**src/rtl/gray_pkg.sv**
```systemverilog
// Shared constants and golden conversion functions for binary/reflected-Gray code.
// The functions work on 64-bit words; narrower values are zero-extended.
package gray_pkg;

  localparam logic MODE_B2G = 1'b0;
  localparam logic MODE_G2B = 1'b1;

  localparam int GRAY_MAX_WIDTH = 64;

  function automatic logic [GRAY_MAX_WIDTH-1:0] bin2gray(input logic [GRAY_MAX_WIDTH-1:0] b);
    return b ^ (b >> 1);
  endfunction

  // Zero bits above a narrower word do not change the prefix XOR of the low bits.
  function automatic logic [GRAY_MAX_WIDTH-1:0] gray2bin(input logic [GRAY_MAX_WIDTH-1:0] g);
    logic [GRAY_MAX_WIDTH-1:0] b;
    b = '0;
    b[GRAY_MAX_WIDTH-1] = g[GRAY_MAX_WIDTH-1];
    for (int i = GRAY_MAX_WIDTH - 2; i >= 0; i--) begin
      b[i] = b[i+1] ^ g[i];
    end
    return b;
  endfunction

endpackage

```
**src/rtl/gray_to_binary_comb.sv**
```systemverilog
// Combinational Gray-to-binary converter: prefix XOR running down from the MSB.
module gray_to_binary_comb #(
  parameter int WIDTH = 3
) (
  input  logic [WIDTH-1:0] gray,
  output logic [WIDTH-1:0] bin
);

  always_comb begin
    bin = '0;
    bin[WIDTH-1] = gray[WIDTH-1];
    for (int i = WIDTH - 2; i >= 0; i--) begin
      bin[i] = bin[i+1] ^ gray[i];
    end
  end

endmodule

```
**src/rtl/binary_to_gray.sv**
```systemverilog
// Registered binary<->Gray converter, one-cycle latency, direction chosen per word by mode.
// Handshake: a word is taken on every edge with in_valid=1 (no ready, no stall); out_valid marks out_data one edge later.
module binary_to_gray
  import gray_pkg::*;
#(
  parameter int WIDTH = 3
) (
  input  logic             clk,
  input  logic             rst,
  input  logic             in_valid,
  input  logic             mode,
  input  logic [WIDTH-1:0] in_data,
  output logic             out_valid,
  output logic [WIDTH-1:0] out_data
);

  logic [WIDTH-1:0] fwd;
  logic [WIDTH-1:0] rev;
  logic [WIDTH-1:0] conv;

  assign fwd = in_data ^ (in_data >> 1);

  gray_to_binary_comb #(.WIDTH(WIDTH)) u_g2b (
    .gray (in_data),
    .bin  (rev)
  );

  assign conv = (mode == MODE_G2B) ? rev : fwd;

  // out_data only loads on accepted words so it holds across idle cycles.
  always_ff @(posedge clk) begin
    if (rst) begin
      out_valid <= 1'b0;
      out_data  <= '0;
    end else begin
      out_valid <= in_valid;
      if (in_valid) begin
        out_data <= conv;
      end
    end
  end

endmodule

```
**config.mk**
```make
export PLATFORM = asap7
export DESIGN_NAME = binary_to_gray
export DESIGN_NICKNAME = d
export VERILOG_FILES = /design/src/rtl/gray_pkg.sv /design/src/rtl/gray_to_binary_comb.sv /design/src/rtl/binary_to_gray.sv
export SDC_FILE = /design/constraint.sdc
export NUM_CORES = 1
export LEC_CHECK = 0
export ABC_AREA = 1
export BUFFER_PORTS_ARGS = -buffer_cell BUFx4_ASAP7_75t_R
export CAP_MARGIN = 0
export CORE_AREA = 1.5 1.5 5.6 5.8
export CORNER = WC
export DETAILED_ROUTE_END_ITERATION = 8
export DIE_AREA = 0 0 7.1 7.3
export PLACE_DENSITY_LB_ADDON = 0.1
export SLEW_MARGIN = 20
export SYNTH_ARGS = -nofsm -noshare
export SYNTH_HDL_FRONTEND = slang
export SYNTH_SLANG_ARGS = --single-unit
```
**constraint.sdc**
```tcl
# times in ps, capacitances in fF
create_clock -name clk -period 300 [get_ports clk]
set_input_delay 60 -clock clk [delete_from_list [all_inputs] [get_ports clk]]
set_output_delay 60 -clock clk [all_outputs]
set_load 10 [all_outputs]
```
# After elaboration in Yosys (flattened, before gate mapping)
# Cells that the tools add are included.
# W data, S select, Z words.
# classes
n_mux	1
n_eq_ne	0
n_bitwise	3
div_mod_pow	0
n_addsub	0
n_mul	0
order_cmp	0
shifts	0
n_reduce_logical	0
# op_table
cell	n
$mux W3	1
$xor A3 B2 Y3	1
$xor A1 B1 Y1	2
# word_totals
in_bits	7
latchBits	0
n_memories	0
ramBits	0
reg_bits	4
rom_bits	0

# Depth between registers and ports, before layout
# Gate-level depths: netlist of the first run.
# depth
depth_word	3
depth_mapped	5

# Hierarchy
# Synthesis of the first run repeated with hierarchy kept, for this count alone.
# hier_totals
hier_cells	33
area_unflattened_um2	3.805
# by_module_without_submodules
module	n_inst	cells_each	area_per_inst_um2
binary_to_gray	1	30	3.397
gray_to_binary_comb	1	3	0.408

# Least setup slack after synthesis of the first run
# No wires, ideal clock.
# synth_timing
path_kind	flip-flop to flip-flop
startpoint	register, netlist name out_data[1]
endpoint	register out_data[1]
t_arrival_ps	199.7
n_path_buf	0
slack_ps	72.1
path_stages_with_launch	4
period_less_slack_ps	227.9
setup_ps	28.2
path_cell_list	DFFHQNx1 -> INVx2 -> OA21x2 -> OA21x2
# synth_rtl
element	line	rtl
end signal, assigned	binary_to_gray.sv:38	out_data <= conv;
end, declared	binary_to_gray.sv:14	output logic [WIDTH-1:0] out_data

# Worst setup path in the final report of the first run
# layout_timing
startpoint	register out_data[0]
endpoint	output out_data[0]
# No word-level cell between the ends.

==> key figures, run 1 <==
Status
  • Status: complete, no violations

Synthesis
  • Sequential share of the synthesized area: 0.370
  • YS warnings: 1
  • Xor/xnor share of the synthesized area: 0.111
  • Post-synth top area cell: DFFHQNx1
  • Adder-Cell Fraction of Synth Area: 0
  • Simple-Gate Fraction of Synth Area: 0.0833
  • Syn nets: 33
  • Yosys reg bits: 4
  • Synth top area share: 0.370
  • Mapped Cells: 26
  • Synth cell types: 11
  • Avg Cell Area, Syn: 0.121 um2
  • Compound-Gate Fraction of Synth Area: 0.306
  • Largest family of logic cells by synthesized area: compound AO/OA/AOI/OAI gates
  • Synth top area cells: DFFHQNx1 (37%), OA21x2 (13%), AOI21x1 (11%)
  • Synth Cell Area: 3.15 um2

Critical path
  • Crit path kind: reg2out
  • Critical Path RT: 240 ps
  • Flop-to-flop setup slack: 127 ps
  • R2r startpoint: out_data[2]
  • Reg-to-reg endpoint: out_data[2]
  • Critical Path Sink Type: primary output
  • Crit path from: out_data[0]
  • Worst Setup EP: out_data[0]
  • Crit path launch type: flop
  • Crit path DAT: 200 ps
  • Crit path max fanout: 2
  • Worst r2r path cells: 3

Die
  • Floorplan row count: 15
  • Die X: 7.10 um
  • I/O pin total: 11
  • Die ar.: 51.8 um2
  • Core Region: 16.4 um2
  • Starting Density: 0.192
  • Die Y-Extent: 7.30 um

Global route
  • First-pass GRT wire length: 93 um
  • Grt ovf: 0
  • GRT Overall Usage: 0.0164
  • Vias in the first global route: 225
  • Pin count of the biggest net entering global routing: 6

Final layout
  • # nets final: 48
  • Final core occ: 0.321
  • P&R area growth vs syn: 67.1%
  • Number of diodes: 0
  • Leading cell types in the layout, fill and taps excluded: BUFx4 (10), INVx1 (4), INVx2 (4), OA21x2 (4), DFFHQNx1 (4)
  • Share of layout cells above drive strength 1: 0.564
  • Commonest non-fill, non-tap cell in the layout: BUFx4

Clock network
  • Skew-Pair Late Insertion Delay: 50 ps
  • Clk sinks: 4
  • Root buffer cell: BUFx2
  • CTS tree: built
  • Worst-path clk slew: 16 ps
  • CTS Buffer Depth: 2
  • CTS-repair resized insts: 0
  • H-tree depth: 1
  • CTS buffer count: 3
  • Cts hold-fix bufs: 0
  • Post-CTS Setup Repair Bufs: 0

Pwr
  • Clk network pwr share: 0.332
  • Cell area power density: 7330 mW/mm2
  • P_int: 0.0264 mW
  • Seq pwr share: 0.358
  • P_leak: 57.4 nW
  • Sw Pwr: 0.0121 mW
  • Total power: 0.0386 mW
  • Peak supply drop: 1270 uV
  • Comb pwr share: 0.310
  • Switch share: 0.315

Placed design
  • DP HPWL: 52.1 um
  • Final GP Congestion: 0.457
  • I/O Buffers: 10

Timing
  • RSZ-0062 raised after global routing: false
  • Slew HR: 0.848
  • Final setup vio count: 0
  • Count of pins over their slew limit: 0
  • Clock skew: 0 ps
  • Endpoints failing hold: 0
  • Worst-margin pin slew: 48.5 ps
  • Tcrit/Tclk final: 0.867
  • TNS Setup: 0 ps
  • Fmax: 3.85 GHz
  • Fin crit period: 260 ps

Flow run
  • Max Cap Violations: 0

Route
  • Via density: 3.25
  • DRC errors left: 0
  • DRT Pass-1 Iters: 2
  • Post-route ant nets: 0
  • Routed wire per std cell: 0.841 um
  • DR vias: 224
  • Detailed Route WL: 58 um
  • Initial DRC count: 5

Hold path
  • Worst min path class: in2reg
[power groups by stage]
| stage | registers, mW | clock network, mW | logic [mW] |
|---|---|---|---|
| finish | 0.0138 | 0.0128 | 0.0120 |
| global route | 0.0138 | 0.0137 | 0.0125 |
| CTS | 0.0138 | 0.0130 | 0.0121 |
| detailed placement | 0.0141 | 0 | 0.0121 |
| global placement | 0.0141 | 0 | 0.0120 |
| floorplan | 0.0141 | 0 | 0.00781 |
[registers in the layout, indices dropped and copies added, names as in the netlist]
signal	cells
out_data	3
out_valid	1
[critical path, cell delays in order (launching register included)]
cell and delay (ps):
DFFHQNx1 78, INVx1 16, BUFx4 55
[through the flow]
step	hold WS (ps)	instance area, um2	worst slack [ps]	std cells
2_1_floorplan	55.2	3.15	72.1	26
3_3_place_gp	91.1	5.04	70.4	66
3_5_place_dp	91.4	5.04	69.0	66
4_1_cts	35.6	5.26	39.1	69
5_1_grt	34.3	5.26	32.1	69
6_report	35.4	5.26	40.0	69
[cells by family after synthesis]
logic type             count (synthesis)
AO/OA/AOI/OAI                          9
XOR/XNOR                               2
buffers and inverters                  8
flip-flops                             4
AND/OR/NAND/NOR                        3
[layout make-up]
type                    instances  area (um2)
fillers                        93        11.1
multi-input cells              14        1.57
flip-flops and latches          4        1.17
repair buffers                 10        1.02
well taps                      30       0.875
inverters                       8       0.408
clock buffers                   3       0.219
[synthesized netlist by cell type]
master and number:
OAI21x1 1, DFFHQNx1 4, NOR2x1 2, AO21x1 1, XOR2x1 1, INVx2 4, AND2x2 1, XNOR2x1 1
AOI21x1 3, INVx1 4, OA21x2 4
[worst min path at each step]
stage	from	endpoint	slack [ps]	depth (start not counted)
after global placement	rst	out_valid	91	2
final	rst	out_valid	35	2
after global routing	rst	out_valid	34	2
after detailed placement	rst	out_valid	91	2
after floorplan	rst	out_valid	55	1
after CTS	rst	out_valid	36	2
[layer usage]
layer / track usage / vias to the layer above / routed length (um)
M1: - / 102 / -
M2: 0.0309 / 104 / 24
M3: 0.0183 / 13 / 18
M4: 0.0154 / 5 / 9
M5: 0.0204 / 0 / 4
M6: 0 / 0 / 0
M7: 0 / - / 0
Power figures use the tool's default switching activity.
==> inputs of run 2 (changes only) <==
==> constraint.sdc (replaced) <==
# times in ps, capacitances in fF
create_clock -name clk -period 300 [get_ports clk]
set_input_delay 30 -clock clk [delete_from_list [all_inputs] [get_ports clk]]
set_output_delay 30 -clock clk [all_outputs]
set_load 10 [all_outputs]
==> run 2 against run 1 <==
Compared with the run above: final area unchanged; critical path depth unchanged; via count rose by 2.2%; wire length fell by 1.7%; global-route usage hardly changed; sequential share of layout area stayed put; setup slack improved by 32 ps; core utilization is the same; final cell count did not move; die area unchanged; non-clock buffer count did not move; critical path type unchanged.
==> key figures, run 2 (synthesized netlist as in run 1, its figures left out) <==
Status
  • Status: complete, no violations

Timing
  • TNS Setup: 0 ps
  • Final worst slack: 71.6 ps
  • Fmax: 4.38 GHz
  • Slew HR: 0.850
  • Tcrit/Tclk final: 0.761
  • RSZ-0062 raised after global routing: false
  • Clock skew: 0 ps
  • Fin crit period: 228 ps
  • Final setup vio count: 0
  • Worst-margin pin slew: 48.0 ps
  • Endpoints failing hold: 0
  • Count of pins over their slew limit: 0

Final layout
  • Non-filler cells, final: 69
  • Leading cell types in the layout, fill and taps excluded: BUFx4 (10), INVx1 (4), INVx2 (4), OA21x2 (4), DFFHQNx1 (4)
  • Regs by FF count: out_data x3, out_valid x1
  • Largest register FFs: 3
  • # nets final: 48
  • Reg area: 1.17 um2
  • Commonest non-fill, non-tap cell in the layout: BUFx4
  • Largest Register: out_data
  • Filler cell count: 90
  • Multi-input logic area: 1.57 um2
  • P&R area growth vs syn: 67.1%
  • Share of layout cells above drive strength 1: 0.564
  • Number of diodes: 0

Route
  • DRT Pass-1 Iters: 1
  • Initial DRC count: 0
  • Routed wire per std cell: 0.826 um
  • Post-route ant nets: 0
  • DRC errors left: 0
  • Detailed Route WL: 57 um
  • DR vias: 229
  • Via density: 3.32

Die
  • I/O pin total: 11
  • Die Y-Extent: 7.30 um
  • Starting Density: 0.192
  • Floorplan row count: 15
  • Die X: 7.10 um
  • Core Region: 16.4 um2
  • Die ar.: 51.8 um2

Global route
  • Vias in the first global route: 231
  • Pin count of the biggest net entering global routing: 6
  • GRT Overall Usage: 0.0160
  • First-pass GRT wire length: 90 um
  • Grt ovf: 0

Critical path
  • Crit path kind: reg2out
  • Crit path DAT: 198 ps
  • Reg-to-reg endpoint: out_data[1]
  • Worst r2r path cells: 3
  • Critical Path RT: 270 ps
  • Critical Path Sink Type: primary output
  • Crit path launch type: flop
  • Flop-to-flop setup slack: 128 ps
  • Crit path max fanout: 2
  • R2r startpoint: out_data[1]

Clock network
  • CTS-repair resized insts: 0
  • H-tree depth: 1
  • Clk sinks: 4
  • CTS buffer count: 3
  • Worst-path clk slew: 14 ps
  • CTS tree: built
  • Post-CTS Setup Repair Bufs: 0
  • Root buffer cell: BUFx2
  • Cts hold-fix bufs: 0
  • CTS Buffer Depth: 2
  • Skew-Pair Late Insertion Delay: 50 ps

Hold path
  • Hold Startpoint: rst
  • Worst min path class: in2reg
  • Worst hold path depth: 2
  • Hold Path Sink: out_valid

Flow run
  • Max Cap Violations: 0

Placed design
  • DP HPWL: 51.5 um
  • Final GP Congestion: 0.457
  • Post-placement cell count: 66
  • Setup WS pre-CTS: 98.8 ps
  • I/O Buffers: 10

Pwr
  • Peak supply drop: 1350 uV
  • P_leak: 57.4 nW
  • Cell area power density: 7270 mW/mm2
## run 2: cell counts in the layout (fill, tap and decap cells not counted)
No cell type changed its count.
## run 2: worst max path at each step
stage	slack, ps	from	cells after the start	to
2_1_floorplan	72	out_data[1]	3	out_data[1]
5_1_grt	61	out_data[0]	2	out_data[0]
3_3_place_gp	100	in_data[2]	5	out_data[0]
4_1_cts	69	out_data[0]	2	out_data[0]
6_report	72	out_data[0]	2	out_data[0]
3_5_place_dp	99	in_data[2]	5	out_data[0]
## run 2: power by group
| group | leakage [nW] | switching [mW] | total, mW | internal [mW] |
|---|---|---|---|---|
| clock | 2.83 | 0.00466 | 0.0125 | 0.00781 |
| combinational | 43.1 | 0.00678 | 0.0119 | 0.00512 |
| sequential | 11.4 | 0.000367 | 0.0138 | 0.0135 |
| total | 57.4 | 0.0118 | 0.0383 | 0.0264 |
## run 2: layout make-up
class / count / share of cell area
Inverter: 8 / 0.0776
Sequential cell: 4 / 0.222
Tap cell: 30 / 0.166
Timing Repair Buffer: 10 / 0.194
Clock buffer: 3 / 0.0416
Multi-Input combinational cell: 14 / 0.299
## run 2: stage by stage
step,power (mW),hold WS [ps],area (um2),utilization
final,0.0383,6.97,5.26,0.321
after global routing,0.0395,5.73,5.26,0.321
after CTS,0.0387,6.16,5.26,0.321
after detailed placement,0.0262,61.5,5.04,0.308
after global placement,0.0261,61.0,5.04,0.308
after floorplan,0.0219,25.2,3.15,-
## run 2: layer usage
layer | wire, um | GRT usage | share of wire
M4 | 9 | 0.0146 | 0.16
M2 | 24 | 0.0281 | 0.42
M6 | 0 | 0 | 0
M7 | 0 | 0 | 0
M3 | 19 | 0.0195 | 0.33
M5 | 5 | 0.0204 | 0.088
## run 2: critical path, stage by stage, from the launching register on
cell,delay [ps]
DFFHQNx1,77
INVx1,16
BUFx4,55
==> inputs of run 3 (changes only) <==
==> constraint.sdc (replaced) <==
# times in ps, capacitances in fF
create_clock -name clk -period 210 [get_ports clk]
set_input_delay 21 -clock clk [delete_from_list [all_inputs] [get_ports clk]]
set_output_delay 21 -clock clk [all_outputs]
set_load 10 [all_outputs]
==> run 3 against run 2 <==
Compared with the run above: first-iteration DRC count unchanged; final cell count rose by 4.3%; core utilization rose by 2.5 points; setup slack lost 70 ps; register-to-register slack worse by 120 ps; count of clock-buffer cells in the layout did not move; die area did not move; flip-flop and latch count stayed put; clock power up 42%; sequential power up 44%; wire length grew 7.0%; highest routed layer unchanged.
==> key figures, run 3 (synthesized netlist as in run 1, its figures left out) <==
Clock network
  • Skew-Pair Late Insertion Delay: 49 ps
  • H-tree depth: 1
  • Root buffer cell: BUFx2
  • Worst-path clk slew: 14 ps
  • CTS Buffer Depth: 2
  • Clk sinks: 4
  • CTS tree: built
  • CTS buffer count: 3

Die
  • Die X: 7.10 um
  • Die Y-Extent: 7.30 um
  • Core Region: 16.4 um2
  • Floorplan row count: 15
  • I/O pin total: 11
  • Starting Density: 0.192
  • Die ar.: 51.8 um2

Final layout
  • Number of diodes: 0
  • Commonest non-fill, non-tap cell in the layout: BUFx4
  • Largest Register: out_data
  • # nets final: 51
  • Leading cell types in the layout, fill and taps excluded: BUFx4 (6), BUFx2 (5), INVx1 (4), OA21x2 (4), DFFHQNx1 (4)
  • P&R area growth vs syn: 80.1%
  • Final core occ: 0.346
  • Regs by FF count: out_data x3, out_valid x1
  • Share of layout cells above drive strength 1: 0.595
  • Largest register FFs: 3
  • Non-filler cells, final: 72

Critical path
  • Critical Path RT: 189 ps
  • Flop-to-flop setup slack: 7 ps
  • Crit path DAT: 187 ps
  • Crit path kind: reg2out
  • Critical path's largest stage delay: 77 ps
  • R2r startpoint: out_data[1]
  • CP cell instances: INVx1, BUFx6f
  • Crit path max fanout: 2
  • Worst Setup EP: out_data[0]
  • Slowest CP cell: DFFHQNx1
  • Critical Path Sink Type: primary output
  • Worst r2r path cells: 4
  • Crit path from: out_data[0]
  • Crit path launch type: flop
  • Reg-to-reg endpoint: out_data[1]

Status
  • Status: complete, no violations

Placed design
  • Final GP Congestion: 0.457
  • DP HPWL: 56.5 um
  • I/O Buffers: 10
  • Setup WS pre-CTS: 16.6 ps
  • Post-placement cell count: 66

Timing
  • RSZ-0062 raised after global routing: true
  • Clock skew: 0 ps
  • Final setup vio count: 0
  • Fmax: 4.80 GHz
  • Worst-margin pin slew: 43.6 ps
  • Tcrit/Tclk final: 0.992
  • Endpoints failing hold: 0
  • Final worst slack: 1.73 ps
  • Fin crit period: 208 ps
  • WHS: 16.6 ps
  • Count of pins over their slew limit: 0
  • Slew HR: 0.864

Global route
  • Grt ovf: 0
  • Vias in the first global route: 260
  • M2 GRT Util: 0.0309
  • GR Util M4: 0.0122
  • GR Util M3: 0.0240
  • Pin count of the biggest net entering global routing: 6
  • Gr busiest metal: M2
  • First-pass GRT wire length: 100 um
  • GRT Overall Usage: 0.0174

Pwr
  • Comb pwr share: 0.339
  • P_leak: 67.7 nW
  • Clk network pwr share: 0.312
  • Sw Pwr: 0.0175 mW
  • Peak supply drop: 1940 uV
  • P_int: 0.0394 mW
  • Switch share: 0.308
  • Seq pwr share: 0.349
  • Cell area power density: 10000 mW/mm2

Route
  • DRC errors left: 0
  • DRT Pass-1 Iters: 1
  • Initial DRC count: 0
  • Routed wire per std cell: 0.847 um
  • Detailed Route WL: 61 um
  • DR vias: 242
  • Via density: 3.36
  • Post-route ant nets: 0

Hold path
  • Worst hold path depth: 4
  • Worst min path class: in2reg

Flow run
  • Max Cap Violations: 0
run 3: changes by cell type in the layout (fill, tap and decap cells not counted):
cell,delta
BUFx4,-4
BUFx6f,+3
BUFx2,+2
INVx2,-2
INVx3,+2
BUFx3,+1
BUFx4f,+1
run 3: power by group through the flow:
stage | combinational (mW) | clock, mW | sequential (mW)
2_1_floorplan | 0.0112 | 0 | 0.0202
3_3_place_gp | 0.0173 | 0 | 0.0203
3_5_place_dp | 0.0174 | 0 | 0.0203
4_1_cts | 0.0191 | 0.0181 | 0.0199
5_1_grt | 0.0200 | 0.0188 | 0.0200
6_report | 0.0193 | 0.0178 | 0.0199
run 3: worst min path at each step:
stage               startpoint     endpoint
floorplan                  rst    out_valid
global placement           rst    out_valid
detailed placement         rst    out_valid
CTS                 in_data[0]  out_data[0]
global route        in_data[0]  out_data[0]
finish              in_data[0]  out_data[0]
run 3: final cells by class:
type / instances / area, um2
Sequential cell: 4 / 1.17
Tap cell: 30 / 0.875
Timing Repair Buffer: 13 / 1.40
Clock buffer: 3 / 0.219
Fill cell: 97 / 10.7
Multi-Input combinational cell: 14 / 1.57
Inverter: 8 / 0.437
run 3: per-stage QoR:
stage | cell area [um2] | TNS [ps] | power [mW]
floorplan | 3.18 | -16.5 | 0.0315
global placement | 5.07 | 0 | 0.0376
detailed placement | 5.07 | 0 | 0.0377
CTS | 5.58 | 0 | 0.0571
global route | 5.67 | -14.6 | 0.0588
finish | 5.67 | 0 | 0.0570
run 3: per-layer routing:
metal,share of wire,up-vias,wire [um]
M7,0,-,0
M6,0,0,0
M1,-,107,-
M2,0.41,113,25
M3,0.36,15,22
M5,0.082,0,5
M4,0.13,7,8
run 3: timing repair:
action,CTS,global route
setup buffers,1,1
gates resized for setup,7,0
endpoints found under the hold margin,1,0
endpoints found under the setup margin,4,3
hold buffers,1,0
run 3: critical path, delay by kind of cell (launching register included):
family,cells,cell delay [ps]
buf+inv,2,60
flops,1,77
